$ cat src/rtl/serial_addsub.sv
// Bit-serial adder/subtractor: one full-adder cell plus a carry flop, reused
// over WIDTH cycles LSB first, with parallel load on start and parallel result on done.
module serial_addsub #(
    parameter int WIDTH = 4
) (
    input  logic             clk,
    input  logic             rst_n,
    input  logic             start,
    input  logic             sub,
    input  logic [WIDTH-1:0] a,
    input  logic [WIDTH-1:0] b,
    input  logic             cin,
    output logic             busy,
    output logic             done,
    output logic [WIDTH-1:0] sum,
    output logic             cout,
    output logic             ovf
);

    localparam int CW = $clog2(WIDTH);

    typedef enum logic [1:0] {
        IDLE  = 2'd0,
        SHIFT = 2'd1,
        DONE  = 2'd2
    } state_t;

    state_t           state;
    logic [WIDTH-1:0] a_sr;
    logic [WIDTH-1:0] b_sr;
    logic [WIDTH-1:0] res_sr;
    logic             carry;
    logic [CW-1:0]    cnt;

    logic             s_bit;
    logic             c_next;
    logic [WIDTH-1:0] res_next;

    // The single full-adder cell shared by every bit position.
    assign s_bit    = a_sr[0] ^ b_sr[0] ^ carry;
    assign c_next   = (a_sr[0] & b_sr[0]) | (a_sr[0] & carry) | (b_sr[0] & carry);
    assign res_next = {s_bit, res_sr[WIDTH-1:1]};

    assign busy = (state == SHIFT);

    // NOTE: all state here is sequential, so every assignment in this block is
    // non-blocking; mixing in blocking writes would make ordering simulation-dependent.
    always_ff @(posedge clk or negedge rst_n) begin
        if (!rst_n) begin
            state  <= IDLE;
            a_sr   <= '0;
            b_sr   <= '0;
            res_sr <= '0;
            carry  <= 1'b0;
            cnt    <= '0;
            done   <= 1'b0;
            sum    <= '0;
            cout   <= 1'b0;
            ovf    <= 1'b0;
        end else begin
            done <= 1'b0;
            case (state)
                IDLE, DONE: begin
                    if (start) begin
                        a_sr  <= a;
                        b_sr  <= b ^ {WIDTH{sub}};
                        carry <= cin;
                        cnt   <= '0;
                        state <= SHIFT;
                    end else begin
                        state <= IDLE;
                    end
                end
                SHIFT: begin
                    a_sr   <= a_sr >> 1;
                    b_sr   <= b_sr >> 1;
                    res_sr <= res_next;
                    carry  <= c_next;
                    if (cnt == CW'(WIDTH - 1)) begin
                        // On the MSB cycle the carry flop holds the carry into the MSB.
                        sum   <= res_next;
                        cout  <= c_next;
                        ovf   <= carry ^ c_next;
                        done  <= 1'b1;
                        state <= DONE;
                    end else begin
                        cnt <= cnt + 1'b1;
                    end
                end
                default: state <= IDLE;
            endcase
        end
    end

endmodule

$ cat config.mk
export PLATFORM = ihp-sg13g2
export DESIGN_NAME = serial_addsub
export DESIGN_NICKNAME = d
export VERILOG_FILES = /design/src/rtl/serial_addsub.sv
export SDC_FILE = /design/constraint.sdc
export NUM_CORES = 1
export LEC_CHECK = 0
export ABC_CLOCK_PERIOD_IN_PS = 990
export CAP_MARGIN = 20
export CORE_AREA = 18 18 81 84
export CTS_BUF_LIST = sg13g2_buf_16
export DETAILED_ROUTE_END_ITERATION = 6
export DIE_AREA = 0 0 99 102
export DONT_BUFFER_PORTS = 1
export GPL_ROUTABILITY_DRIVEN = 0
export PLACE_DENSITY = 0.65
export SLEW_MARGIN = 20
export SYNTH_ARGS = -nofsm -noshare
export SYNTH_HDL_FRONTEND = slang
export SYNTH_SLANG_ARGS = --single-unit
$ cat constraint.sdc
create_clock -name clk -period 0.99 [get_ports clk]
set_clock_uncertainty 0.2 [all_clocks]
set_input_delay 0.099 -clock clk [delete_from_list [all_inputs] [get_ports clk]]
set_output_delay 0.099 -clock clk [all_outputs]
set_load 0.01 [all_outputs]
$ cat ihp-sg13g2_excerpts/config.mk
# Some lines of ihp-sg13g2/config.mk
# A value set with ?= is a default, which the design's own settings replace.
export DONT_USE_CELLS += \
sg13g2_lgcp_1 \
sg13g2_sighold \
sg13g2_slgcp_1 \
sg13g2_dfrbp_2
export CORE_MARGIN ?= 17.5
export PLACE_DENSITY ?= 0.65
export MIN_ROUTING_LAYER    ?= Metal2
export MAX_ROUTING_LAYER    ?= Metal5
$ cat ihp-sg13g2_excerpts/tech.lef
# Some lines of ihp-sg13g2/lef/sg13g2_tech.lef
LAYER Metal2
  TYPE ROUTING ;
  DIRECTION VERTICAL ;
  PITCH 0.48 ;
  WIDTH 0.20 ;
END Metal2
LAYER Metal3
  TYPE ROUTING ;
  DIRECTION HORIZONTAL ;
  PITCH 0.42 ;
  WIDTH 0.20 ;
END Metal3
LAYER Metal4
  TYPE ROUTING ;
  DIRECTION VERTICAL ;
  PITCH 0.48 ;
  WIDTH 0.20 ;
END Metal4
LAYER Metal5
  TYPE ROUTING ;
  DIRECTION HORIZONTAL ;
  PITCH 0.42 ;
  WIDTH 0.20 ;
END Metal5
# Some lines of ihp-sg13g2/lef/sg13g2_stdcell.lef
SITE CoreSite
  CLASS CORE ;
  SIZE 0.48 BY 3.78 ;
END CoreSite
$ cat ihp-sg13g2_excerpts/setRC.tcl
# Some lines of ihp-sg13g2/setRC.tcl
# Resistance in kohm and capacitance in pF, per um of wire. Final timing uses extracted values instead.
set_layer_rc -layer Metal2 -resistance 2.53519E-03 -capacitance 1.69121E-04
set_layer_rc -layer Metal3 -resistance 1.54329E-03 -capacitance 1.82832E-04
set_layer_rc -layer Metal4 -resistance 6.31424E-04 -capacitance 1.66454E-04
set_layer_rc -layer Metal5 -resistance 6.84051E-04 -capacitance 8.57431E-05
set_wire_rc -signal -resistance 2.07259E-03 -capacitance 1.73072E-04
set_wire_rc -clock -resistance 2.48603E-03 -capacitance 1.44812E-04
$ cat ihp-sg13g2_excerpts/cells.lib
/* Parts of the Liberty data used for synthesis and timing (excerpt, values as in the source). It
   holds, for a selection of cell families, the type with the most instances after synthesis (run
   1). It also covers part of the worst setup path after synthesis (run 1). Delay tables are given
   for some arcs of that path. Everything else is left out. */
/* ihp-sg13g2/lib/sg13g2_stdcell_typ_1p20V_25C.lib */
library (sg13g2_stdcell_typ_1p20V_25C) {
  delay_model : table_lookup;
  capacitive_load_unit (1,pf);
  leakage_power_unit : "1pW";
  time_unit : "1ns";
  voltage_unit : "1V";
  input_threshold_pct_fall : 50;
  input_threshold_pct_rise : 50;
  nom_temperature : 25;
  nom_voltage : 1.2;
  output_threshold_pct_fall : 50;
  output_threshold_pct_rise : 50;
  slew_lower_threshold_pct_fall : 20;
  slew_lower_threshold_pct_rise : 20;
  slew_upper_threshold_pct_fall : 80;
  slew_upper_threshold_pct_rise : 80;
  operating_conditions (sg13g2_stdcell_typ_1p20V_25C) {
    process : 1;
    temperature : 25;
    voltage : 1.2;
  }
  lu_table_template (TIMING_DELAY_7x7ds1) {
    variable_1 : input_net_transition;
    variable_2 : total_output_net_capacitance;
  }
  cell (sg13g2_buf_8) {
    area : 23.5872;
    pin (X) {
      direction : "output";
      function : "A";
      timing () {
        related_pin : "A";
        timing_sense : positive_unate;
        timing_type : combinational;
        cell_rise (TIMING_DELAY_7x7ds1) {
          index_1 ("0.0186, 0.0966, 0.174, 0.3294, 0.6408, 1.263, 2.5074");
          index_2 ("0.001, 0.1872, 0.312, 0.5184, 0.864, 1.44, 2.4");
          values ( \
            "0.0558704, 0.128711, 0.172578, 0.244419, 0.365035, 0.565099, 0.898737", \
            "0.0936785, 0.167695, 0.211413, 0.283443, 0.403843, 0.604508, 0.938082", \
            "0.118276, 0.194256, 0.23788, 0.309986, 0.430223, 0.630608, 0.964049", \
            "0.153844, 0.234287, 0.277558, 0.348997, 0.468887, 0.668695, 1.00243", \
            "0.202884, 0.292883, 0.335451, 0.406911, 0.526009, 0.725633, 1.05896", \
            "0.269509, 0.377137, 0.419155, 0.489546, 0.608051, 0.806617, 1.13888", \
            "0.359444, 0.487487, 0.536873, 0.606497, 0.725066, 0.923544, 1.25452" \
          );
        }
      }
    }
    pin (A) {
      direction : "input";
      capacitance : 0.00856578;
    }
  }
  cell (sg13g2_dfrbpq_1) {
    area : 48.9888;
    cell_leakage_power : 510.516;
    pin (Q) {
      direction : "output";
      function : "IQ";
    }
    pin (CLK) {
      direction : "input";
      capacitance : 0.00276968;
    }
    pin (D) {
      direction : "input";
      capacitance : 0.00141962;
    }
    pin (RESET_B) {
      direction : "input";
      capacitance : 0.00508666;
    }
    ff (IQ,IQN) {
      clear : "RESET_B'";
      clocked_on : "CLK";
      next_state : "D";
    }
  }
  cell (sg13g2_inv_8) {
    area : 18.144;
    pin (Y) {
      direction : "output";
      function : "!(A)";
      timing () {
        related_pin : "A";
        timing_sense : negative_unate;
        timing_type : combinational;
        cell_rise (TIMING_DELAY_7x7ds1) {
          index_1 ("0.0186, 0.0966, 0.174, 0.3294, 0.6408, 1.263, 2.5074");
          index_2 ("0.001, 0.1872, 0.312, 0.5184, 0.864, 1.44, 2.4");
          values ( \
            "0.0163317, 0.0846279, 0.12808, 0.199868, 0.319812, 0.520044, 0.853016", \
            "0.0300496, 0.127015, 0.172225, 0.244338, 0.364367, 0.565383, 0.897713", \
            "0.0366033, 0.160663, 0.211124, 0.285928, 0.406703, 0.606652, 0.940107", \
            "0.0441293, 0.212411, 0.276005, 0.363332, 0.492021, 0.694798, 1.02802", \
            "0.0523154, 0.28743, 0.373348, 0.487656, 0.642536, 0.864862, 1.20697", \
            "0.0593359, 0.384414, 0.507394, 0.663035, 0.869787, 1.14378, 1.53119", \
            "0.062054, 0.504316, 0.679407, 0.904246, 1.1909, 1.56416, 2.05753" \
          );
        }
      }
    }
    pin (A) {
      direction : "input";
      capacitance : 0.0224507;
    }
  }
  cell (sg13g2_mux2_1) {
    area : 18.144;
    cell_leakage_power : 246.339;
    pin (X) {
      direction : "output";
      function : "(!S*A0)+(S*A1)";
    }
    pin (A0) {
      direction : "input";
      capacitance : 0.00278055;
    }
    pin (A1) {
      direction : "input";
      capacitance : 0.00288461;
    }
    pin (S) {
      direction : "input";
      capacitance : 0.00505031;
    }
  }
  cell (sg13g2_o21ai_1) {
    area : 9.072;
    cell_leakage_power : 126.64;
    pin (Y) {
      direction : "output";
      function : "!((A1+A2)*B1)";
    }
    pin (A1) {
      direction : "input";
      capacitance : 0.00337155;
    }
    pin (A2) {
      direction : "input";
      capacitance : 0.0033406;
    }
    pin (B1) {
      direction : "input";
      capacitance : 0.00320963;
    }
  }
}
# ---- Cells and area after synthesis (run 1), for the excerpt's cell types
# cell_type count area_um2
set synth_cells_by_type {}
lappend synth_cells_by_type {dfrbpq_1 23 1126.7}
lappend synth_cells_by_type {o21ai_1 12 108.9}
lappend synth_cells_by_type {mux2_1 9 163.3}
lappend synth_cells_by_type {buf_8 2 47.2}
lappend synth_cells_by_type {inv_8 1 18.1}
lappend synth_cells_by_type {{other types (19)} 42 411.6}
lappend synth_cells_by_type {{all cells} 89 1875.9}

# ---- Cell delays on the worst setup path before layout (run 1)
# No wires, ideal clock.
dict set report synth_launch {
  path_type {register -> register}
  launch_clk_at_ns 0.0000
}
# cell_type arc edge_in_out input_slew_ns fanout output_load_pF arc_delay_ns
set synth_arcs {}
lappend synth_arcs {dfrbpq_1 {CLK to Q} {rise to fall} 0.0000 1 0.0022 0.1482}
lappend synth_arcs {nand2b_2 {A_N to Y} {fall to fall} 0.0178 1 0.0084 0.1007}
lappend synth_arcs {buf_8 {A to X} {fall to fall} 0.0442 9 0.0502 0.0927}
lappend synth_arcs {inv_8 {A to Y} {fall to rise} 0.0349 3 0.0096 0.0226}
lappend synth_arcs {and2_2 {A to X} {rise to rise} 0.0158 1 0.0087 0.0938}
lappend synth_arcs {buf_8 {A to X} {rise to rise} 0.0372 7 0.0320 0.0771}
lappend synth_arcs {mux2_1 {S to X} {rise to fall} 0.0301 1 0.0014 0.1448}
dict set report synth_path_end {
  arrival_time_ns 0.6799
  required_ns 0.6680
  setup_slack_ns -0.0118
}

==> results of run 1 <==
## cell families after synthesis
logic type / after synthesis / share of synthesized area, %
XOR/XNOR: 6 / 4.64
AO/OA/AOI/OAI: 20 / 10.4
buffers and inverters: 12 / 6.58
multiplexers: 9 / 8.71
flip-flops: 23 / 60.1
AND/OR/NAND/NOR: 19 / 9.58
## layout make-up
cell class / instances / area [sq um]
fillers: 197 / 1660
clock inverters: 1 / 5.44
flip-flops and latches: 23 / 1130
multi-input cells: 54 / 631
inverters: 9 / 61.7
repair buffers: 23 / 298
clock buffers: 5 / 227
## worst min-delay path by stage
stage | slack [ps] | end | depth (start not counted) | from
6_report | -140 | cnt[0] | 0 | rst_n
5_1_grt | -140 | cnt[0] | 0 | rst_n
4_1_cts | -130 | cnt[0] | 0 | rst_n
3_5_place_dp | 1 | a_sr[3] | 2 | a[3]
3_3_place_gp | 0.07 | a_sr[3] | 2 | a[3]
2_1_floorplan | -5 | a_sr[3] | 2 | a[3]
## where the power goes
| part | internal (uW) | switching (uW) | total [uW] |
|---|---|---|---|
| clock | 737 | 267 | 1000 |
| sequential | 1880 | 201 | 2080 |
| combinational | 588 | 445 | 1030 |
| total | 3200 | 913 | 4120 |
## registers in the layout, indices dropped and copies added (netlist names)
| signal | cells |
|---|---|
| a_sr | 4 |
| b_sr | 4 |
| sum | 4 |
| res_sr | 3 |
| cnt | 2 |
| state | 2 |
| carry | 1 |
| cout | 1 |
| done | 1 |
| ovf | 1 |
## stage by stage
| stage | total power [uW] | worst slack [ps] | util (%) | TNS [ps] |
|---|---|---|---|---|
| after floorplan | 2810 | -11.8 | - | -70.3 |
| after global placement | 2910 | -2.87 | 46.7 | -2.87 |
| after detailed placement | 2930 | -8.74 | 46.7 | -12.8 |
| after CTS | 4030 | -5.59 | 57.3 | -13.0 |
| after global routing | 4340 | -59.1 | 58.6 | -431 |
| final | 4120 | -15.2 | 58.6 | -70.6 |
## per-layer routing
layer / vias to the layer above / global-route usage (%) / part of all wire (%)
Metal3: 2 / 6.80 / 44
Metal2: 292 / 10.5 / 56
Metal1: 374 / - / -
Metal4: 0 / 0 / 0.073
Metal5: - / 0 / 0
## placed cells by master, fill, tap and decap left out, types with 2 or more instances in the layout
master / netlist / layout
buf_4: 1 / 3
xor2_1: 3 / 3
nand2_1: 3 / 3
a22oi_1: 6 / 6
nor2_1: 2 / 2
dlygate4sd3_1: 0 / 9
and2_1: 2 / 2
nand3_1: 3 / 3
o21ai_1: 12 / 12
nand2b_2: 1 / 2
dfrbpq_1: 23 / 22
mux2_1: 9 / 9
buf_16: 0 / 5
buf_2: 0 / 2
xnor2_1: 3 / 3
inv_1: 8 / 9
buf_1: 0 / 7
## timing repair
action                                 CTS  global route
pin swaps                                0             3
setup endpoints to repair               14            16
setup buffers                            2             4
endpoints found under the hold margin   33            25
resized for setup                        4             5
==> results.yml, run 1 <==
power_and_ir_drop:
  leakagePower_uw: 0.125
  ir_drop_mv: 11.0
  power_density_nw_per_um2: 1750
setup_path:
  reg2reg_slack_ps: -20
  cp_slowest_cell: "mux2_1"
  crit_end: "sum[1]"
  crit_cells: 4
  arrival_ps: 820
  required_ps: 800
  crit_chain: "nand2b_2, inv_8, and2_2, mux2_1"
  r2r-end: "sum[1]"
  cp-start-kind: "flop"
  critPathKind: "flop to flop"
  r2r-start: "state[1]"
  slowest_delay_ps: 180
  timing.critical_path.buf_inv: 1
  critical_path.startpoint: "state[1]"
  crit_path_end_kind: "flop"
  cpLargestDelayFamily: "simple AND/OR/NAND/NOR gates"
  cp_max_fo: 7
  r2r_cells: 4
cells_and_area:
  synthToLayoutAreaGrowth_pct: 25.3
  layout.cells.non_filler: 115
  num_antenna_cells: 0
  drive_above_1_share_pct: 14.8
  final_area_sq_um: 2350
  nets: 129
drt:
  metal2_length_um: 1520
  wl_um: 2740
  drt_iter0_markers: 32
  metal3RoutedLength_um: 1210
  routed-via-count: 668
  drtPass1Iterations: 3
  drc: 0
  antenna_left: 0
  routedWlPerCell_um: 23.8
  viasPerCell: 5.81
  wl_metal4_um: 2
placed_design:
  place_area_sq_um: 1870
  dp_cells: 93
  hpwl_um: 1790
  numPortBuffers: 0
sta:
  worstMarginPinSlew_ps: 114
  maxSlewViolCount: 0
  finalCritPeriodShare_pct: 102
  slew_headroom_pct: 95.4
  period_minus_slack_ps: 1010
  hold_viol: 25
  max_freq_mhz: 995
  rsz0062_at_grt: "yes"
  setup_violations: 6
  setup_ws_ps: -15.2
  drv_fanout: 0
  holdWs_ps: -137
synthesis:
  synth_cell_types: 24
  synth.area.top_cells: "dfrbpq_1 (60%), mux2_1 (8.7%), o21ai_1 (5.8%), a22oi_1 (3.5%), buf_8 (2.5%)"
  syn_area_sq_um: 1880
  ys_seq_area_share_pct: 60.1
  yosys.area.top_type: "dfrbpq_1"
  synthCells: 89
  synthMostInstantiatedCell: "dfrbpq_1"
  yosys_warnings: 1
  synth_nets: 102
  synthFlopType: "dfrbpq_1"
  postSynthRegisterBits: 23
  yosys-top-cells-count: "dfrbpq_1 (23), o21ai_1 (12), mux2_1 (9)"
  syn_avg_cell_area_sq_um: 21.1
  synth_top_area_share_pct: 60.1
global_routing:
  grt_overflow: 0
  grt_max_degree: 24
  grt_pass1_vias: 735
  antenna_found_initial: 0
  grt.total_usage_pct: 4.23
  grt_pass1_wl_um: 4610
status:
  violations: "negative hold slack, negative setup slack"
  status: "complete, but fails checks"
die:
  row_count: 17
  nWellTaps: 0
  start_util_pct: 46.8
  die_area_sq_um: 10100
  dieHeight_um: 102
  pin_count: 21
  chipWidth_um: 99
  coreArea_sq_um: 4010
worst_hold_path:
  holdCritPathClass: "primary input to asynchronous set/reset pin"
flow_run:
  cap_violations: 0
clocking:
  clkTransAtPathRegs_ps: 20
  cts_root_buf: "buf_16"
  cts.sinks: 23
  cts.path.max_buffers: 2
  cts_buffers: 5
  cts_htree_levels: 2
  worstSkewPairLatency_ps: 130
  cts_tree: "built"
  ctsHoldBuffers: 10
(Power assumes the default switching activity.)
==> run 2, diff against run 1 <==
--- a/config.mk
+++ b/config.mk
@@ -7,13 +7,14 @@
 export LEC_CHECK = 0
 export ABC_CLOCK_PERIOD_IN_PS = 990
 export CAP_MARGIN = 20
-export CORE_AREA = 18 18 81 84
+export CORE_AREA = 20 20 83 86
 export CTS_BUF_LIST = sg13g2_buf_16
 export DETAILED_ROUTE_END_ITERATION = 6
-export DIE_AREA = 0 0 99 102
+export DIE_AREA = 0 0 103 106
 export DONT_BUFFER_PORTS = 1
 export GPL_ROUTABILITY_DRIVEN = 0
 export PLACE_DENSITY = 0.65
+export SKIP_CTS_REPAIR_TIMING = 1
 export SLEW_MARGIN = 20
 export SYNTH_ARGS = -nofsm -noshare
 export SYNTH_HDL_FRONTEND = slang
==> run 2 against run 1 <==
Against the previous run:
- the run still ends with negative hold slack, negative setup slack unresolved
- non-clock buffer count did not move
- combinational power fell by 5%
- die area grew 8.1%
- first-iteration DRC count is 63% lower
- flip-flop and latch count unchanged
- clock power about the same
- power is 1.2% lower
- wire length rose by 4.9%
- sequential power hardly changed
- final cell count unchanged
- largest power group unchanged
==> results.yml, run 2 (synthesis gave the netlist of run 1 again) <==
drt:
  routed-via-count: 677
  drtPass1Iterations: 4
  drt_iter0_markers: 12
  antenna_left: 0
  drc: 0
  wl_um: 2870
  routedWlPerCell_um: 24.9
  viasPerCell: 5.89
cells_and_area:
  drive_above_1_share_pct: 13.9
  num_antenna_cells: 0
  synthToLayoutAreaGrowth_pct: 24.6
  layout_common_cells: "dfrbpq_1 (21), o21ai_1 (12), dlygate4sd3_1 (10)"
  regArea_sq_um: 1130
  top_regs: "a_sr x4, b_sr x4, sum x4"
  final_util_pct: 61.9
  nets: 129
  fill_cells: 190
  final_common_cell: "dfrbpq_1"
  final_area_sq_um: 2340
  multi_input_area_sq_um: 631
die:
  pin_count: 21
  start_util_pct: 49.7
  row_count: 16
  nWellTaps: 0
  dieHeight_um: 106
  coreArea_sq_um: 3770
  chipWidth_um: 103
  die_area_sq_um: 10900
sta:
  max_freq_mhz: 1000
  tns_ps: -29.0
  setup_violations: 7
  maxSlewViolCount: 0
  holdWs_ps: -135
  worstMarginPinSlew_ps: 119
  hold_viol: 25
  period_minus_slack_ps: 999
  finalCritPeriodShare_pct: 101
  setup_ws_ps: -8.84
  slew_headroom_pct: 95.3
  drv_fanout: 0
  rsz0062_at_grt: "yes"
power_and_ir_drop:
  power_uw: 4070
  p_sw_uw: 902
  leakagePower_uw: 0.108
  power_density_nw_per_um2: 1740
  p_comb_share_pct: 24.1
  ir_drop_mv: 8.54
  p_int_uw: 3170
  seq_power_share_pct: 51.2
  netSwitchingFraction_pct: 22.2
  power_frac_clock_pct: 24.7
global_routing:
  grt_overflow: 0
  grt.total_usage_pct: 3.60
  antenna_found_initial: 0
  grt_max_degree: 24
  grt_pass1_vias: 667
  grt_pass1_wl_um: 4190
setup_path:
  crit_path_end_kind: "flop"
  r2r-end: "sum[1]"
  cp-start-kind: "flop"
  required_ps: 800
  timing.critical_path.buf_inv: 1
  arrival_ps: 810
  cp_max_fo: 7
  critPathKind: "flop to flop"
  slowest_delay_ps: 180
  reg2reg_slack_ps: -9
  r2r-start: "state[1]"
  cpLargestDelayFamily: "simple AND/OR/NAND/NOR gates"
  crit_chain: "nand2b_2, inv_8, and2_2, mux2_1"
  cp_slowest_cell: "mux2_1"
  r2r_cells: 4
clocking:
  cts_htree_levels: 2
  cts_root_buf: "buf_16"
  cts_tree: "built"
  cts_buffers: 5
  cts.path.max_buffers: 2
  cts.sinks: 23
  clkTransAtPathRegs_ps: 20
  worstSkewPairLatency_ps: 130
placed_design:
  hpwl_um: 1960
  place_area_sq_um: 1880
  post-place-ws_ps: -23.4
  numPortBuffers: 0
worst_hold_path:
  holdCritPathClass: "primary input to asynchronous set/reset pin"
status:
  violations: "negative hold slack, negative setup slack"
  status: "complete, but fails checks"
flow_run:
  cap_violations: 0
[run 2: cell types whose count changed in the layout (fill, tap and decap cells not counted)]
cell,previous run,this run
dlygate4sd3_1,9,10
dfrbpq_1,22,21
buf_2,2,1
buf_8,1,0
buf_1,7,9
dlygate4sd2_1,1,0
dfrbpq_2,1,2
[run 2: final cells by class]
cell class | count | share of cell area (%)
repair buffers | 23 | 12.0
clock inverters | 1 | 0.233
multi-input cells | 54 | 27.0
clock buffers | 5 | 9.70
inverters | 9 | 2.64
flip-flops and latches | 23 | 48.4
[run 2: power by group through the flow]
stage / clock network (uW) / logic, uW / registers [uW]
after global routing: 1050 / 1100 / 2120
after CTS: 1010 / 864 / 2090
final: 1000 / 981 / 2080
after global placement: 0 / 844 / 2090
after detailed placement: 0 / 859 / 2100
after floorplan: 0 / 769 / 2040
[run 2: worst reg2reg max path, stage delays in order, from the launching register on]
cell      delay [ps]
dfrbpq_1         160
nand2b_2         150
inv_8             40
and2_2           150
mux2_1           180
[run 2: stage by stage]
| step | instances | hold slack [ps] |
|---|---|---|
| 6_report | 115 | -135 |
| 4_1_cts | 100 | -133 |
| 3_5_place_dp | 94 | 6.62 |
| 2_1_floorplan | 89 | -5.43 |
| 3_3_place_gp | 94 | 6.56 |
| 5_1_grt | 115 | -136 |
[run 2: layer usage]
metal / global-route usage (%) / wire [um] / share of wire [%] / vias up
Metal2: 8.92 / 1550 / 54 / 295
Metal4: 0 / 17 / 0.59 / 0
Metal5: 0 / 0 / 0 / -
Metal1: - / - / - / 376
Metal3: 5.92 / 1300 / 45 / 6
[run 2: how the worst max path moves through the flow]
stage / to / from / cells past startpoint
after global placement: a_sr[3] / state[1] / 4
after CTS: a_sr[3] / state[1] / 4
final: sum[1] / state[1] / 4
after floorplan: sum[3] / state[1] / 6
after detailed placement: a_sr[3] / state[1] / 4
after global routing: cout / state[1] / 4
==> run 3, diff against run 2 <==
--- a/config.mk
+++ b/config.mk
@@ -13,7 +13,9 @@
 export DIE_AREA = 0 0 103 106
 export DONT_BUFFER_PORTS = 1
 export GPL_ROUTABILITY_DRIVEN = 0
+export MAX_ROUTING_LAYER = Metal4
 export PLACE_DENSITY = 0.65
+export SETUP_SLACK_MARGIN = 0.3
 export SKIP_CTS_REPAIR_TIMING = 1
 export SLEW_MARGIN = 20
 export SYNTH_ARGS = -nofsm -noshare
==> run 3 against run 2 <==
Against the previous run:
- the run still ends with negative hold slack, negative setup slack unresolved
- register-to-register slack got worse by 20 ps
- wire length fell by 2.6%
- power rose by 2.8%
- setup slack got worse by 24 ps
- core utilization fell by 2.4 points
- fmax fell by 2.3%
- global-route usage rose by 1.6 points
- count of clock-buffer cells in the layout did not move
- non-clock buffer count fell by 7
- via count fell by 1.2%
- first-iteration DRC count fell by 33%
- critical path type unchanged
- largest cell class unchanged
==> results.yml, run 3 (synthesis gave the netlist of run 1 again) <==
die:
  nWellTaps: 0
  dieHeight_um: 106
  start_util_pct: 49.7
  chipWidth_um: 103
  row_count: 16
  pin_count: 21
  coreArea_sq_um: 3770
  die_area_sq_um: 10900
power_and_ir_drop:
  p_comb_share_pct: 26.2
  p_sw_uw: 937
  ir_drop_mv: 15.1
  seq_power_share_pct: 49.9
  leakagePower_uw: 0.114
  power_uw: 4180
  netSwitchingFraction_pct: 22.4
  power_density_nw_per_um2: 1860
  power_frac_clock_pct: 23.9
  p_int_uw: 3250
cells_and_area:
  multi_input_area_sq_um: 639
  num_antenna_cells: 0
  regArea_sq_um: 1130
  final_util_pct: 59.6
  synthToLayoutAreaGrowth_pct: 19.8
  fill_cells: 185
  nets: 122
  drive_above_1_share_pct: 19.4
  final_common_cell: "dfrbpq_1"
  layout_common_cells: "dfrbpq_1 (20), o21ai_1 (12), inv_1 (9), mux2_1 (9), buf_1 (9)"
  layout.cells.non_filler: 108
  top_regs: "a_sr x4, b_sr x4, sum x4"
drt:
  metal2_length_um: 1530
  drc: 0
  antenna_left: 0
  drtPass1Iterations: 4
  drt_iter0_markers: 8
  wl_um: 2790
  routed-via-count: 669
  routedWlPerCell_um: 25.9
  viasPerCell: 6.19
  wl_metal4_um: 29
  metal3RoutedLength_um: 1230
setup_path:
  r2r-end: "cnt[0]"
  critPathKind: "flop to flop"
  timing.critical_path.buf_inv: 2
  cpLargestDelayFamily: "buffers and inverters"
  required_ps: 800
  cp_max_fo: 7
  slowest_delay_ps: 160
  r2r-start: "state[1]"
  reg2reg_slack_ps: -30
  arrival_ps: 830
  cp_slowest_cell: "dfrbpq_1"
  crit_chain: "nand2b_2, buf_8, buf_1, o21ai_1, o21ai_1"
  cp-start-kind: "flop"
  r2r_cells: 5
  critical_path.startpoint: "state[1]"
  crit_path_end_kind: "flop"
  cp_common_cell: "o21ai_1"
clocking:
  cts_tree: "built"
  cts_buffers: 5
  worstSkewPairLatency_ps: 130
  cts.path.max_buffers: 2
  cts_htree_levels: 2
  clkTransAtPathRegs_ps: 20
  cts_root_buf: "buf_16"
  cts.sinks: 23
sta:
  hold_viol: 33
  setup_violations: 4
  max_freq_mhz: 978
  maxSlewViolCount: 0
  period_minus_slack_ps: 1020
  rsz0062_at_grt: "yes"
  holdWs_ps: -135
  tns_ps: -38.3
  finalCritPeriodShare_pct: 103
  slew_headroom_pct: 95.6
  worstMarginPinSlew_ps: 111
  drv_fanout: 0
  setup_ws_ps: -32.5
worst_hold_path:
  holdCritPathClass: "primary input to asynchronous set/reset pin"
global_routing:
  grt_max_degree: 24
  grt.total_usage_pct: 5.21
  grt_overflow: 0
  antenna_found_initial: 0
  grt_pass1_wl_um: 4260
  grt_pass1_vias: 697
placed_design:
  numPortBuffers: 0
  hpwl_um: 1900
  dp_cells: 94
flow_run:
  cap_violations: 0
status:
  violations: "negative hold slack, negative setup slack"
  status: "complete, but fails checks"
[run 3: power groups by stage]
stage / logic [uW] / clock network [uW] / registers, uW
final: 1090 / 1000 / 2090
after floorplan: 770 / 0 / 2040
after global routing: 1200 / 1040 / 2140
after CTS: 872 / 1010 / 2090
after global placement: 847 / 0 / 2090
after detailed placement: 864 / 0 / 2100
[run 3: metal layers]
metal / up-vias / share of wire, % / global-route usage, %
Metal2: 295 / 55 / 9.10
Metal1: 364 / - / -
Metal5: - / 0 / -
Metal3: 10 / 44 / 6.16
Metal4: 0 / 1.0 / 0
[run 3: how the worst max path moves through the flow]
stage          endpoint  cells past startpoint
2_1_floorplan    sum[3]                      6
3_5_place_dp    a_sr[1]                      4
4_1_cts         a_sr[1]                      4
5_1_grt          cnt[0]                      5
3_3_place_gp    b_sr[2]                      4
6_report         cnt[0]                      5
[run 3: layout make-up]
cell class	instances	area share, %
Clock buffer	5	10.1
Clock inverter	1	0.242
Inverter	9	2.74
Multi-Input combinational cell	54	28.4
Sequential cell	23	50.4
Timing Repair Buffer	16	8.15
[run 3: stage by stage]
stage                     cell area [sq um]  hold slack, ps  setup WS (ps)
final                                  2250            -135          -32.5
after global placement                 1880            5.20         -0.633
after floorplan                        1880           -5.43          -11.6
after CTS                              2120            -131          -35.1
after detailed placement               1880            7.99          -10.6
after global routing                   2250            -135          -61.0
